==> src/rtl/code_history_if.sv <==
// Capture-history bus: live code, switch and control inputs toward the buffer,
// scrolled display window and status flags back to the segment drivers.
interface code_history_if #(
  parameter int p_width = 6,
  parameter int p_depth = 8,
  parameter int p_win   = 4
);
  localparam int c_cw = $clog2(p_depth + 1);
  localparam int c_ow = ((p_depth - p_win + 1) > 1) ? $clog2(p_depth - p_win + 1) : 1;

  logic [p_width-1:0] i_val;
  logic               i_cap;
  logic               i_freeze;
  logic               i_clr;
  logic               i_up;
  logic               i_dn;
  logic [p_width-1:0] o_win [p_win];
  logic [c_cw-1:0]    o_cnt;
  logic [c_ow-1:0]    o_ofs;
  logic               o_new;
  logic               o_ovf;

  modport master (
    output i_val, i_cap, i_freeze, i_clr, i_up, i_dn,
    input  o_win, o_cnt, o_ofs, o_new, o_ovf
  );

  modport slave (
    input  i_val, i_cap, i_freeze, i_clr, i_up, i_dn,
    output o_win, o_cnt, o_ofs, o_new, o_ovf
  );
endinterface

==> src/rtl/code_history.sv <==
// Newest-first capture history of a display code, written on qualified edges of a
// synchronised switch, with a scrollable registered window for the segment drivers.
module code_history #(
  parameter int                 p_width = 6,
  parameter int                 p_depth = 8,
  parameter int                 p_win   = 4,
  parameter int                 p_sync  = 2,
  parameter int                 p_edge  = 0,
  parameter logic [p_width-1:0] p_blank = 6'h3F
) (
  input  logic          i_clk,
  input  logic          i_rst,
  code_history_if.slave bus
);
  localparam int c_cw  = $clog2(p_depth + 1);
  localparam int c_ow  = ((p_depth - p_win + 1) > 1) ? $clog2(p_depth - p_win + 1) : 1;
  localparam int c_wuw = $clog2(p_sync + 2);
  localparam logic [c_ow-1:0]  c_ofs_max = c_ow'(p_depth - p_win);
  localparam logic [c_cw-1:0]  c_full    = c_cw'(p_depth);
  localparam logic [c_wuw-1:0] c_wu_init = c_wuw'(p_sync + 1);

  logic [p_sync-1:0]  sync_q;
  logic               dly_q;
  logic [c_wuw-1:0]   wu_q;
  logic [p_width-1:0] ent_q [p_depth];
  logic [p_width-1:0] ent_d [p_depth];
  logic [c_cw-1:0]    cnt_q, cnt_d;
  logic [c_cw-1:0]    ocnt_q, ocnt_d;
  logic [c_ow-1:0]    ofs_q, ofs_d;
  logic               ovf_q, ovf_d;
  logic               new_q, new_d;
  logic [p_width-1:0] win_q [p_win];
  logic [p_width-1:0] win_d [p_win];
  logic               rise_s, fall_s, edge_s, evt_s;

  assign rise_s = sync_q[p_sync-1] & ~dly_q;
  assign fall_s = ~sync_q[p_sync-1] & dly_q;
  assign edge_s = (p_edge == 1) ? rise_s : (rise_s | fall_s);
  // Warm-up hides the artificial edge a switch held high through reset would produce.
  assign evt_s  = edge_s & ~bus.i_freeze & (wu_q == {c_wuw{1'b0}});

  assign bus.o_win = win_q;
  assign bus.o_cnt = ocnt_q;
  assign bus.o_ofs = ofs_q;
  assign bus.o_new = new_q;
  assign bus.o_ovf = ovf_q;

  always_comb begin
    ent_d  = ent_q;
    cnt_d  = cnt_q;
    ovf_d  = ovf_q;
    new_d  = 1'b0;
    ocnt_d = cnt_q;

    if (bus.i_up && !bus.i_dn && (ofs_q < c_ofs_max)) begin
      ofs_d = ofs_q + c_ow'(1);
    end else if (bus.i_dn && !bus.i_up && (ofs_q != {c_ow{1'b0}})) begin
      ofs_d = ofs_q - c_ow'(1);
    end else begin
      ofs_d = ofs_q;
    end

    if (evt_s) begin
      ent_d[0] = bus.i_val;
      for (int k = 1; k < p_depth; k++) begin
        ent_d[k] = ent_q[k-1];
      end
      if (cnt_q == c_full) begin
        ovf_d = 1'b1;
      end else begin
        cnt_d = cnt_q + c_cw'(1);
      end
      new_d = 1'b1;
    end else begin
      new_d = 1'b0;
    end

    // Every slot is built from the current-cycle offset and count, never from next state.
    for (int j = 0; j < p_win; j++) begin
      win_d[j] = p_blank;
      for (int k = 0; k < p_depth; k++) begin
        if ((k == (int'(ofs_q) + j)) && (k < int'(cnt_q))) begin
          win_d[j] = ent_q[k];
        end else begin
          win_d[j] = win_d[j];
        end
      end
    end

    if (bus.i_clr) begin
      for (int k = 0; k < p_depth; k++) begin
        ent_d[k] = {p_width{1'b0}};
      end
      for (int j = 0; j < p_win; j++) begin
        win_d[j] = p_blank;
      end
      cnt_d  = {c_cw{1'b0}};
      ocnt_d = {c_cw{1'b0}};
      ofs_d  = {c_ow{1'b0}};
      ovf_d  = 1'b0;
      new_d  = 1'b0;
    end else begin
      ocnt_d = cnt_q;
    end
  end

  always_ff @(posedge i_clk) begin
    if (i_rst) begin
      sync_q <= {p_sync{1'b0}};
      dly_q  <= 1'b0;
      wu_q   <= c_wu_init;
      for (int k = 0; k < p_depth; k++) begin
        ent_q[k] <= {p_width{1'b0}};
      end
      for (int j = 0; j < p_win; j++) begin
        win_q[j] <= p_blank;
      end
      cnt_q  <= {c_cw{1'b0}};
      ocnt_q <= {c_cw{1'b0}};
      ofs_q  <= {c_ow{1'b0}};
      ovf_q  <= 1'b0;
      new_q  <= 1'b0;
    end else begin
      sync_q <= {sync_q[p_sync-2:0], bus.i_cap};
      dly_q  <= sync_q[p_sync-1];
      if (wu_q != {c_wuw{1'b0}}) begin
        wu_q <= wu_q - c_wuw'(1);
      end else begin
        wu_q <= wu_q;
      end
      ent_q  <= ent_d;
      win_q  <= win_d;
      cnt_q  <= cnt_d;
      ocnt_q <= ocnt_d;
      ofs_q  <= ofs_d;
      ovf_q  <= ovf_d;
      new_q  <= new_d;
    end
  end
endmodule
==> src/flat_wrapper.sv <==
// flat-port wrapper written by rule: the top's interface ports become plain ports
module code_history_flat 
#(
  parameter int                 p_width = 6,
  parameter int                 p_depth = 8,
  parameter int                 p_win   = 4,
  parameter int                 p_sync  = 2,
  parameter int                 p_edge  = 0,
  parameter logic [p_width-1:0] p_blank = 6'h3F
)
  (i_clk, i_rst, bus_i_val, bus_i_cap, bus_i_freeze, bus_i_clr, bus_i_up, bus_i_dn, bus_o_win, bus_o_cnt, bus_o_ofs, bus_o_new, bus_o_ovf);
  code_history_if #(.p_width(p_width), .p_depth(p_depth), .p_win(p_win)) bus_i ();
  input  logic i_clk;
  input  logic i_rst;
  input wire logic [$bits(bus_i.i_val)-1:0] bus_i_val;
  input wire logic [$bits(bus_i.i_cap)-1:0] bus_i_cap;
  input wire logic [$bits(bus_i.i_freeze)-1:0] bus_i_freeze;
  input wire logic [$bits(bus_i.i_clr)-1:0] bus_i_clr;
  input wire logic [$bits(bus_i.i_up)-1:0] bus_i_up;
  input wire logic [$bits(bus_i.i_dn)-1:0] bus_i_dn;
  output wire logic [$bits(bus_i.o_win)-1:0] bus_o_win;
  output wire logic [$bits(bus_i.o_cnt)-1:0] bus_o_cnt;
  output wire logic [$bits(bus_i.o_ofs)-1:0] bus_o_ofs;
  output wire logic [$bits(bus_i.o_new)-1:0] bus_o_new;
  output wire logic [$bits(bus_i.o_ovf)-1:0] bus_o_ovf;
  assign bus_i.i_val = bus_i_val;
  assign bus_i.i_cap = bus_i_cap;
  assign bus_i.i_freeze = bus_i_freeze;
  assign bus_i.i_clr = bus_i_clr;
  assign bus_i.i_up = bus_i_up;
  assign bus_i.i_dn = bus_i_dn;
  assign bus_o_win = {>>{bus_i.o_win}};
  assign bus_o_cnt = bus_i.o_cnt;
  assign bus_o_ofs = bus_i.o_ofs;
  assign bus_o_new = bus_i.o_new;
  assign bus_o_ovf = bus_i.o_ovf;
  code_history #(.p_width(p_width), .p_depth(p_depth), .p_win(p_win), .p_sync(p_sync), .p_edge(p_edge), .p_blank(p_blank)) u_core (.i_clk(i_clk), .i_rst(i_rst), .bus(bus_i));
endmodule
==> config.mk <==
export PLATFORM = ihp-sg13g2
export DESIGN_NAME = code_history_flat
export DESIGN_NICKNAME = d
export VERILOG_FILES = /design/src/rtl/code_history_if.sv /design/src/rtl/code_history.sv /design/src/flat_wrapper.sv
export SDC_FILE = /design/constraint.sdc
export NUM_CORES = 1
export LEC_CHECK = 0
export BUFFER_PORTS_ARGS = -buffer_cell sg13g2_buf_2
export CORE_MARGIN = 25
export CORE_UTILIZATION = 43
export CTS_CLUSTER_SIZE = 5
export DETAILED_ROUTE_END_ITERATION = 8
export HOLD_SLACK_MARGIN = 0.06
export PLACE_DENSITY_LB_ADDON = 0.05
export SLEW_MARGIN = 10
export SYNTH_ARGS = -nofsm -noshare
export SYNTH_HDL_FRONTEND = slang
export SYNTH_SLANG_ARGS = --single-unit
==> constraint.sdc <==
create_clock -name i_clk -period 1.18 [get_ports i_clk]
set_clock_uncertainty 0.15 [all_clocks]
set_input_delay 0 -clock i_clk [delete_from_list [all_inputs] [get_ports i_clk]]
set_output_delay 0 -clock i_clk [all_outputs]
set_load 0.005 [all_outputs]
# Yosys cells after proc, flatten, opt, wreduce, memory -nomap -nowiden
# Cells that the tools add are included.
# totals
inputBits	13
output_inout_bits	33
ff_bits	90
# classes
muxes	35
add_sub_neg	7
n_eq_ne	29
bitwise_logic	9
order_cmp	9
reduce_logical	49
# ops
cell	n
$eq 4x32->1 const A	12
$eq 3x32->1 const A	6
$mux 6	32
$logic_not 32->1	4
$eq 2x32->1 const A	3
$logic_and 1x1->1	36
$lt 3x4->1 const A	4
$eq 3x3->1 const A	4
$add 3x2->4 const B	2
$lt 1x4->1 const A	2
$lt 2x4->1 const A	2
$eq 2x3->1 const A	2
$mux 3	2
$add 3x1->4 const B	1
$add 4x1->4 const B	1
$and 1x1->1	4
$eq 4x4->1 const B	1
$not 1->1	4
$reduce_and 2->1	2
$reduce_bool 2->1	2
$add 3x1->3 const B	1
$eq 1x3->1 const A	1
$lt 3x3->1 const B	1
$reduce_bool 3->1	1
7 further kinds	8

# Depth between registers and ports, before layout
# Gate-level depths: netlist of the first run.
# logic_depth
ltp_word	11
depth_mapped	8
ltp_nobuf	5

# Worst setup path before layout of the first run
# OpenSTA, ideal clock, no wires.
# synth_path
path_type	reg2reg
startpoint	register u_core.cnt_q[3]
endpoint	register u_core.win_q, in the netlist u_core.bus.o_win[2]
arrival_time_ns	0.935
n_path_buf	2
setup_ns	0.123
path_slack_ns	-0.028
stages_incl_launch_ff	8
period_less_slack_ns	1.208
path_cell_list	dfrbpq_1 -> buf_16 -> nor2_2 -> buf_8 -> nor4_2 -> a221oi_1 -> a21oi_1 -> o21ai_1
# synth_between
elab_chain_len	10
word_cells_on_any_way	24
cone_classes	order compare: 8; mux: 8; reduce/logical: 8
# synth_rtl
item	line	source
start, declared	code_history.sv:27	logic [c_cw-1:0] cnt_q, cnt_d;
start signal, assigned	code_history.sv:118	cnt_q <= {c_cw{1'b0}};
start signal, assigned	code_history.sv:133	cnt_q <= cnt_d;
$lt 1x4->1	code_history.sv:82	if ((k == (int'(ofs_q) + j)) && (k < int'(cnt_q))) begin
$logic_and 1x1->1	code_history.sv:82	
$mux 6 (7 in series)	code_history.sv:82	
$mux 6 *	code_history.sv:82	
end signal, assigned by index	code_history.sv:116	win_q[j] <= p_blank;
end signal, assigned	code_history.sv:132	win_q <= win_d;
end, declared	code_history.sv:32	logic [p_width-1:0] win_q [p_win];
# Mark *: on every way between the ends. The rest lies on a longest branch, timed or not.
# A chain may end at the register's enable or synchronous reset.

# Worst setup path in the final report of the first run
# layout_path
startpoint	register u_core.cnt_q[2]
endpoint	register u_core.win_q, in the netlist u_core.bus.o_win[13]
# The elaborated chain is that of the path after synthesis.

==> results of run 1 <==
per-layer routing:
layer | up-vias | routed length [um] | GRT usage [%]
Metal2 | 2347 | 11800 | 19.2
Metal1 | 2620 | - | -
Metal4 | 10 | 1040 | 0
Metal3 | 210 | 10400 | 13.2
Metal5 | - | 79 | 0
kinds of logic after synthesis:
group	after synthesis	share of synthesized area [%]
compound gates	165	18.5
buf+inv	79	7.96
flops	90	48.5
xor+xnor	5	0.798
other cells	1	0.0798
simple gates	252	24.2
through the flow:
step	cells	hold slack (ps)	total power [mW]	TNS, ps
floorplan	681	-59.9	4.15	-3.70
global placement	819	5.59	4.21	-2630
detailed placement	819	7.48	4.22	-2810
CTS	878	79.8	7.39	-2430
global route	893	87.5	7.57	-7410
finish	893	92.3	7.37	-3470
cell usage in the layout, fill, tap and decap left out, types with 10 or more instances in the layout:
cell and instances:
a21o_1 12, a21oi_1 45, a21oi_2 35, a221oi_1 17
a22oi_1 14, buf_1 94, buf_16 25, buf_2 83
buf_8 30, dfrbpq_1 84, dlygate4sd3_1 13, inv_1 36
nand2_1 86, nand2_2 37, nand2b_1 12, nor2_1 19
nor2_2 10, nor3_1 19, o21ai_1 42, tiehi 90
worst paths after layout:
kind,from,to,depth (start not counted)
setup / recovery,u_core.cnt_q[2],u_core.bus.o_win[13],7
hold / removal,bus_i_val[3],u_core.ent_q[45],4
setup reg to reg,u_core.cnt_q[2],u_core.bus.o_win[13],7
hold reg to reg,u_core.sync_q[0],u_core.sync_q[1],1
critical path: cells and delay by family (launching register included):
kind                   cells  cell delay, ps
and+or+nand+nor            3             400
buffers and inverters      2             210
DFF                        1             200
AOI/OAI and AO/OA          2             240
area by class of cell:
cell class              count  area, um2  share of cell area [%]
clock inverters             6       32.7                   0.246
inverters                  31        171                    1.29
multi-input cells         422       4380                    33.0
clock buffers              26        815                    6.14
repair buffers            228       2810                    21.1
flip-flops and latches     90       4420                    33.3
tie cells                  90        653                    4.92
flip-flops by register name (all words and copies together) (netlist names):
name              count
u_core.bus.o_new      1
u_core.bus.o_ofs      3
u_core.bus.o_cnt      4
u_core.cnt_q          4
u_core.ent_q         48
u_core.dly_q          1
u_core.wu_q           2
u_core.bus.o_win     24
u_core.bus.o_ovf      1
u_core.sync_q         2
where the power goes:
| group | internal, mW | total, mW | switching [mW] |
|---|---|---|---|
| clock | 2.13 | 3.13 | 0.996 |
| sequential | 4.02 | 4.03 | 0.00675 |
| combinational | 0.0973 | 0.217 | 0.120 |
what timing repair did:
item	in CTS	in global routing
endpoints found under the hold margin	74	0
setup buffers	13	18
hold buffers	14	0
endpoints found under the setup margin	53	63
cloned	0	0
pin swaps	46	68
gates resized for setup	33	117
==> reports/metrics.cfg, run 1 <==
[grt]
antenna_found_initial=0
grt_max_degree=17
grt_first_pass_wirelength_mm=35.1
overflow=0
grt_pass1_vias=5237
groute.usage.overall_pct=7.95

[sta]
fin_ws_ps=-196
drv_fanout=1
fin_crit_sh_pct=117
finalHoldViolCount=0
worstMarginPinSlew_ps=225
min_period_ps=1380
relSlewSlack_pct=91.0
slew_viol_final=0
clock.fmax_mhz=727
finalSetupViolCount=42
rsz0062_at_grt=yes

[clock_network]
cts_tree=built
numCtsBuffers=17
htree_levels=4
insertion_delay_ps=300
clk_pin_slew_ps=30
clock_sinks=90
root_buffer=buf_8
clockBufferDepth=2

[worst_setup_path]
crit_path_start_kind=flop
crit_chain=buf_1 -> nand3_1 -> buf_2 -> a21oi_2 -> and2_1 -> or4_1 -> o21ai_1
cp.arrival_ps=1370
critPathKind=reg -> reg
cp_slowest_cell=dfrbpq_2
slowest_delay_ps=200
rrSetupSlack_ps=-200
cp_max_fo=4
endpoint_kind=flop
cp_data_required_time_ps=1170

[logic_synthesis]
avgSynthCellArea_um2=15.4
ys_seq_elements=90
synth_top_area_share_pct=48.5
synth_area_leaders=dfrbpq_1 (48%), nand2_1 (9.6%), a21oi_1 (7.6%)
syn-instance-count=592
synth_top_area_cell=dfrbpq_1
synth.most_common_cell=nand2_1
yosysSeqAreaShare_pct=48.5
synth_top_cells_by_count=nand2_1 (120), dfrbpq_1 (90), a21oi_1 (76)
syn_area_um2=9100
synth_cell_types=35
ys.warnings.count=1
yosys_most_used_dff=dfrbpq_1

[pwr]
ir_worst_vdd_uv=7870
power_density_nw_per_um2=555
cellLeakagePower_nw=564

[floorplanning]
die_w_um=195
fp.dieArea_um2=38200
core-area_um2=20800
die_y_um=195
nWellTaps=0
initial_core_util_pct=43.7
ios=46
rows=38

[drt]
num_vias=5187
drt_iter0_markers=304
routedWlPerCell_um=26.0
via_per_inst=5.81
routed_wl_mm=23.3
drtPass1Iterations=5
drc_errors=0
ant_nets=0

[layout]
diodes=0
layout-drive-gt1-share_pct=29.3
design_area_um2=13300
nets=893
fin_util_pct=63.7
synthToLayoutAreaGrowth_pct=45.9
fillers=1092

[outcome]
status=complete, but fails checks
violations=fanout limit, setup timing

[place]
hpwl_mm=17.6
gp_congestion=0.514
portBuffers=45
dpl_cell_area_um2=11100
place_ws_ps=-182

[flow_run]
cap_violations=0

[worst_hold_path]
hp-class=in -> reg

(Power assumes the default switching activity.)
==> run 2, diff against run 1 <==
--- a/config.mk
+++ b/config.mk
@@ -8,6 +8,7 @@
 export BUFFER_PORTS_ARGS = -buffer_cell sg13g2_buf_2
 export CORE_MARGIN = 25
 export CORE_UTILIZATION = 43
+export CTS_BUF_LIST = sg13g2_buf_8
 export CTS_CLUSTER_SIZE = 5
 export DETAILED_ROUTE_END_ITERATION = 8
 export HOLD_SLACK_MARGIN = 0.06
==> run 2 against run 1 <==
  * The run still ends with fanout limit, setup timing unresolved
  * Clock power is 39% lower
  * First-iteration DRC count is 6.9% lower
  * Non-clock buffer count is 8 higher
  * Critical path depth is 1 higher
  * Combinational power is 3% higher
  * Sequential power hardly changed
  * Setup slack better by 28 ps
  * Final cell count is 0.90% higher
  * Wire length is 0.45% lower
  * Sequential share of layout area is 0.17 points higher
==> reports/metrics.cfg, run 2 (synthesis gave the netlist of run 1 again) <==
[grt]
overflow=0  ; unchanged
grt_pass1_vias=5231  ; -0.11%
grt_first_pass_wirelength_mm=34.8  ; -0.84%
antenna_found_initial=0  ; unchanged
groute.usage.overall_pct=7.85  ; -0.10 points
grt_max_degree=17  ; unchanged

[drt]
wl_metal4_um=862  ; -17%
routed_wl_mm=23.2  ; -0.45%
ant_nets=0  ; unchanged
num_vias=5108  ; -1.5%
drt_iter0_markers=283  ; -6.9%
wl_metal2_mm=11.8  ; about the same
drc_errors=0  ; unchanged
drtPass1Iterations=5  ; unchanged
routedWlPerCell_um=25.7  ; -1.3%
via_per_inst=5.67  ; -2.4%
metal3_length_mm=10.5  ; +1.3%

[clock_network]
clockBufferDepth=2  ; unchanged
htree_levels=4  ; unchanged
numCtsBuffers=17  ; unchanged
root_buffer=buf_8
clk_pin_slew_ps=30  ; about the same
insertion_delay_ps=230  ; -70 ps
clock_sinks=90  ; unchanged
cts_tree=built

[floorplanning]
core-area_um2=20800  ; unchanged
die_w_um=195  ; unchanged
initial_core_util_pct=43.7  ; unchanged
nWellTaps=0  ; unchanged
fp.dieArea_um2=38200  ; unchanged
ios=46  ; unchanged
die_y_um=195  ; unchanged
rows=38  ; unchanged

[layout]
largest_register_ffs=48  ; unchanged
diodes=0  ; unchanged
nets=901  ; +0.90%
final_cell_mix=buf_1 (93), tiehi (90), buf_2 (83), dfrbpq_1 (83), nand2_1 (65)
design_area_um2=13200  ; -0.46%
layout-drive-gt1-share_pct=32.3  ; +3.0 points
final_cells=901  ; +0.90%
final_common_cell=buf_1
fin_util_pct=63.4  ; -0.30 points
synthToLayoutAreaGrowth_pct=45.2
top_register=u_core.ent_q

[place]
placed_cells=819  ; unchanged
hpwl_mm=17.6  ; unchanged
place_ws_ps=-182  ; unchanged
dpl_cell_area_um2=11100  ; unchanged
gp_congestion=0.514  ; unchanged
portBuffers=45  ; unchanged

[worst_setup_path]
endpoint_kind=flop
crit_path_start_kind=flop
rrSetupSlack_ps=-170  ; +30 ps
cp.arrival_ps=1280  ; -90 ps
r2r_start=u_core.cnt_q[3]
reg2reg_depth=8  ; +1
cp_data_required_time_ps=1120  ; -50 ps
critPathKind=reg -> reg
r2r-end=u_core.bus.o_win[16]
crit_path_start=u_core.cnt_q[3]
cp_max_fo=4  ; unchanged

[sta]
hold_slack_ps=111  ; +18.3 ps
slew_viol_final=0  ; unchanged
min_period_ps=1350  ; -28.0 ps
relSlewSlack_pct=90.8  ; -0.27 points
worstMarginPinSlew_ps=231  ; +6.76 ps
clock.fmax_mhz=742  ; +2.1%
finalSetupViolCount=52  ; +24%
fin_ws_ps=-168  ; +28.0 ps
rsz0062_at_grt=yes
drv_fanout=1  ; unchanged
fin_crit_sh_pct=114  ; -2.4 points
finalHoldViolCount=0  ; unchanged

[outcome]
status=complete, but fails checks
violations=fanout limit, setup timing

[worst_hold_path]
hold_start=u_core.sync_q[0]
hp-class=reg -> reg
holdPathEnd=u_core.sync_q[1]
holdPathStages=1  ; -3

[pwr]
power_density_nw_per_um2=467  ; -16%
cellLeakagePower_nw=559  ; -0.85%
ir_worst_vdd_uv=8770  ; +11%

[flow_run]
cap_violations=0  ; unchanged

run 2: worst max-delay path by stage:
stage                            to
6_report       u_core.bus.o_win[16]
5_1_grt        u_core.bus.o_win[19]
2_1_floorplan   u_core.bus.o_win[2]
3_3_place_gp   u_core.bus.o_win[16]
4_1_cts         u_core.bus.o_win[9]
3_5_place_dp   u_core.bus.o_win[20]
run 2: critical path, stage by stage, from the launching register on:
cell,delay (ps)
dfrbpq_2,200
buf_2,80
nor3_2,160
buf_2,130
nor2_2,50
buf_4,80
a22oi_1,80
o21ai_1,120
o21ai_1,150
run 2: area by class of cell:
class	instances	area, um2
Multi-Input combinational cell	422	4510
Clock inverter	15	81.6
Inverter	31	171
Tie cell	90	653
Clock buffer	17	401
Fill cell	1111	7610
Sequential cell	90	4420
Timing Repair Buffer	236	2980
run 2: report_power, final:
part / internal [mW] / switching, mW
combinational: 0.101 / 0.122
sequential: 4.02 / 0.00660
clock: 1.09 / 0.828
run 2: metal layers:
layer / global-route usage [%] / share of wire, %
Metal2: 18.8 / 51
Metal3: 13.1 / 45
Metal4: 0.0229 / 3.7
Metal5: 0.0993 / 0.082
run 2: metrics by stage:
stage	power, mW	TNS (ps)
final	6.16	-2860
after global routing	6.35	-7170
after CTS	6.17	-2270
after detailed placement	4.22	-2810
after global placement	4.21	-2630
after floorplan	4.15	-3.70
run 2: what timing repair did:
item                                   4_1_cts  5_1_grt
cloned                                       0        0
gates resized for setup                     30      152
hold buffers                                14        1
endpoints found under the hold margin       39        2
setup endpoints to repair                   57       73
setup buffers                               14       24
pin swaps                                   44       83
==> run 3, diff against run 2 <==
--- a/config.mk
+++ b/config.mk
@@ -5,10 +5,12 @@
 export SDC_FILE = /design/constraint.sdc
 export NUM_CORES = 1
 export LEC_CHECK = 0
+export ABC_AREA = 1
 export BUFFER_PORTS_ARGS = -buffer_cell sg13g2_buf_2
 export CORE_MARGIN = 25
 export CORE_UTILIZATION = 43
 export CTS_BUF_LIST = sg13g2_buf_8
+export CTS_CLUSTER_DIAMETER = 100
 export CTS_CLUSTER_SIZE = 5
 export DETAILED_ROUTE_END_ITERATION = 8
 export HOLD_SLACK_MARGIN = 0.06
@@ -17,3 +19,4 @@
 export SYNTH_ARGS = -nofsm -noshare
 export SYNTH_HDL_FRONTEND = slang
 export SYNTH_SLANG_ARGS = --single-unit
+export TNS_END_PERCENT = 20
==> run 3 against run 2 <==
  * Largest cell class is now sequential cells
  * Final cell count shrank 2.6%
  * Register-to-register slack hardly changed
  * Sequential share of layout area rose by 4.3 points
  * Critical endpoint is now u_core.bus.o_win[13]
  * The flow still finishes with violations (fanout limit, setup timing)
  * Non-clock buffer count fell by 42
  * Flip-flop and latch count unchanged
==> reports/metrics.cfg, run 3 <==
[outcome]
status=complete, but fails checks
violations=fanout limit, setup timing

[floorplanning]
core-area_um2=19900  ; -4.6%
fp.dieArea_um2=37200  ; -2.7%
die_w_um=193  ; -1.4%
ios=46  ; unchanged
die_y_um=193  ; -1.4%
initial_core_util_pct=44.1  ; +0.44 points
nWellTaps=0  ; unchanged
rows=37  ; -2.6%

[logic_synthesis]
syn_area_um2=8770  ; -3.6%
ys_seq_elements=90  ; unchanged
yosys_most_used_dff=dfrbpq_1
synth_top_area_share_pct=50.3  ; +1.8 points
syn-instance-count=602  ; +1.7%
synth_area_leaders=dfrbpq_1 (50%), a21oi_1 (11%), o21ai_1 (7.7%)
avgSynthCellArea_um2=14.6  ; -5.2%
synth_cell_types=31  ; -11%
synth_top_cells_by_count=a21oi_1 (104), dfrbpq_1 (90), nand2_1 (76)
synth_top_area_cell=dfrbpq_1
ys.warnings.count=1  ; unchanged
yosysSeqAreaShare_pct=50.3  ; +1.8 points
synth.most_common_cell=a21oi_1

[sta]
drv_fanout=1  ; unchanged
final.setup.tns_ps=-2600  ; +255 ps
clock.fmax_mhz=735  ; -0.93%
slew_viol_final=0  ; unchanged
finalHoldViolCount=0  ; unchanged
fin_ws_ps=-180  ; -12.6 ps
rsz0062_at_grt=yes
min_period_ps=1360  ; +12.6 ps
fin_crit_sh_pct=115  ; +1.1 points
finalSetupViolCount=27  ; -48%
relSlewSlack_pct=92.2  ; +1.4 points
hold_slack_ps=115  ; +4.24 ps
worstMarginPinSlew_ps=195  ; -36.0 ps

[place]
hpwl_mm=16.2  ; -8.2%
gp_congestion=0.510  ; -0.74%
placed_cells=816  ; -0.37%
portBuffers=45  ; unchanged
place_ws_ps=-158  ; +23.6 ps
dpl_cell_area_um2=10500  ; -4.9%

[clock_network]
clockBufferDepth=2  ; unchanged
insertion_delay_ps=240  ; about the same
clk_pin_slew_ps=30  ; about the same
root_buffer=buf_8
clock_sinks=90  ; unchanged
cts_tree=built
numCtsBuffers=17  ; unchanged
htree_levels=4  ; unchanged

[layout]
nets=887  ; -1.6%
design_area_um2=11700  ; -11%
fillers=1133  ; +2.0%
layout-drive-gt1-share_pct=24.3  ; -8.0 points
top_register=u_core.ent_q
largest_register_ffs=48  ; unchanged
final_cells=878  ; -2.6%
diodes=0  ; unchanged
synthToLayoutAreaGrowth_pct=33.3
final_common_cell=a21oi_1
final_cell_mix=a21oi_1 (95), tiehi (90), dfrbpq_1 (85)

[grt]
grt_first_pass_wirelength_mm=32.3  ; -7.0%
grt_max_degree=17  ; unchanged
antenna_found_initial=0  ; unchanged
grt_pass1_vias=4959  ; -5.2%
groute.usage.overall_pct=7.71  ; -0.14 points
overflow=0  ; unchanged

[drt]
drt_iter0_markers=265  ; -6.4%
drc_errors=0  ; unchanged
routedWlPerCell_um=23.8  ; -7.5%
routed_wl_mm=20.9  ; -9.8%
drtPass1Iterations=4  ; -1
ant_nets=0  ; unchanged
via_per_inst=5.63  ; -0.70%
num_vias=4943  ; -3.2%

[pwr]
cellLeakagePower_nw=571  ; +2.2%
ir_worst_vdd_uv=14400  ; +65%
power_density_nw_per_um2=528  ; +13%

[worst_setup_path]
r2r-end=u_core.bus.o_win[13]
r2r_start=u_core.bus.o_ofs[1]
crit_path_start=u_core.bus.o_ofs[1]
critPathKind=reg -> reg
reg2reg_depth=9  ; +1
crit_path_start_kind=flop
critPathCapture=u_core.bus.o_win[13]
cp.arrival_ps=1330  ; +50 ps
rrSetupSlack_ps=-180  ; about the same
cp_max_fo=7  ; +3
cp_data_required_time_ps=1150  ; +30 ps
endpoint_kind=flop

[worst_hold_path]
hp-class=reg -> reg

[flow_run]
cap_violations=0  ; unchanged

-- run 3: worst min path at each step --
stage,startpoint,endpoint,slack (ps),cells after the start
5_1_grt,i_rst,u_core.sync_q[1],130,3
4_1_cts,u_core.sync_q[0],u_core.sync_q[1],120,1
6_report,u_core.sync_q[0],u_core.sync_q[1],110,1
3_5_place_dp,bus_i_cap,u_core.sync_q[0],8,2
3_3_place_gp,bus_i_cap,u_core.sync_q[0],10,2
2_1_floorplan,i_rst,u_core.dly_q,-100,1
-- run 3: per-stage QoR --
step | power, mW | utilization (%)
finish | 6.17 | 58.8
global route | 6.36 | 58.8
CTS | 6.19 | 57.5
detailed placement | 4.29 | 53.0
global placement | 4.29 | 53.0
floorplan | 4.21 | -
-- run 3: critical path, cell delays in order, from the launching register on --
cell      delay, ps
dfrbpq_2        240
buf_8           100
nor3_2          150
buf_8           130
nand2_2         100
buf_1           100
o21ai_1         110
a21oi_2          50
nand3_1          70
nand2_1          50
-- run 3: cells by family after synthesis --
family | count (synthesis) | share of synthesized area (%)
buffers and inverters | 101 | 8.21
XOR/XNOR | 3 | 0.497
flip-flops | 90 | 50.3
AO/OA/AOI/OAI | 201 | 21.5
AND/OR/NAND/NOR | 206 | 19.4
other | 1 | 0.0828
-- run 3: timing repair --
| action | in CTS | in global routing |
|---|---|---|
| pin swaps | 22 | 21 |
| setup buffers | 18 | 8 |
| gates resized for setup | 31 | 46 |
| hold endpoints to repair | 24 | 0 |
| cloned | 0 | 0 |
| hold buffers | 13 | 0 |
| setup endpoints to repair | 28 | 65 |
-- run 3: cell type report --
cell class | count | area, um2 | area share, %
Inverter | 71 | 437 | 3.74
Tie cell | 90 | 653 | 5.59
Clock inverter | 6 | 32.7 | 0.279
Sequential cell | 90 | 4420 | 37.8
Multi-Input combinational cell | 410 | 3840 | 32.8
Clock buffer | 17 | 401 | 3.43
Timing Repair Buffer | 194 | 1910 | 16.4
-- run 3: power breakdown --
part | internal (mW) | total, mW | switching [mW]
Sequential | 4.03 | 4.04 | 0.0120
Combinational | 0.118 | 0.273 | 0.155
Clock | 1.06 | 1.86 | 0.794
-- run 3: metal layers --
layer / global-route usage (%) / vias to the layer above / wire length (um)
Metal5: 0.115 / - / 80
Metal4: 0.0485 / 4 / 726
Metal3: 12.6 / 149 / 9390
Metal2: 18.7 / 2247 / 10700
Metal1: - / 2543 / -
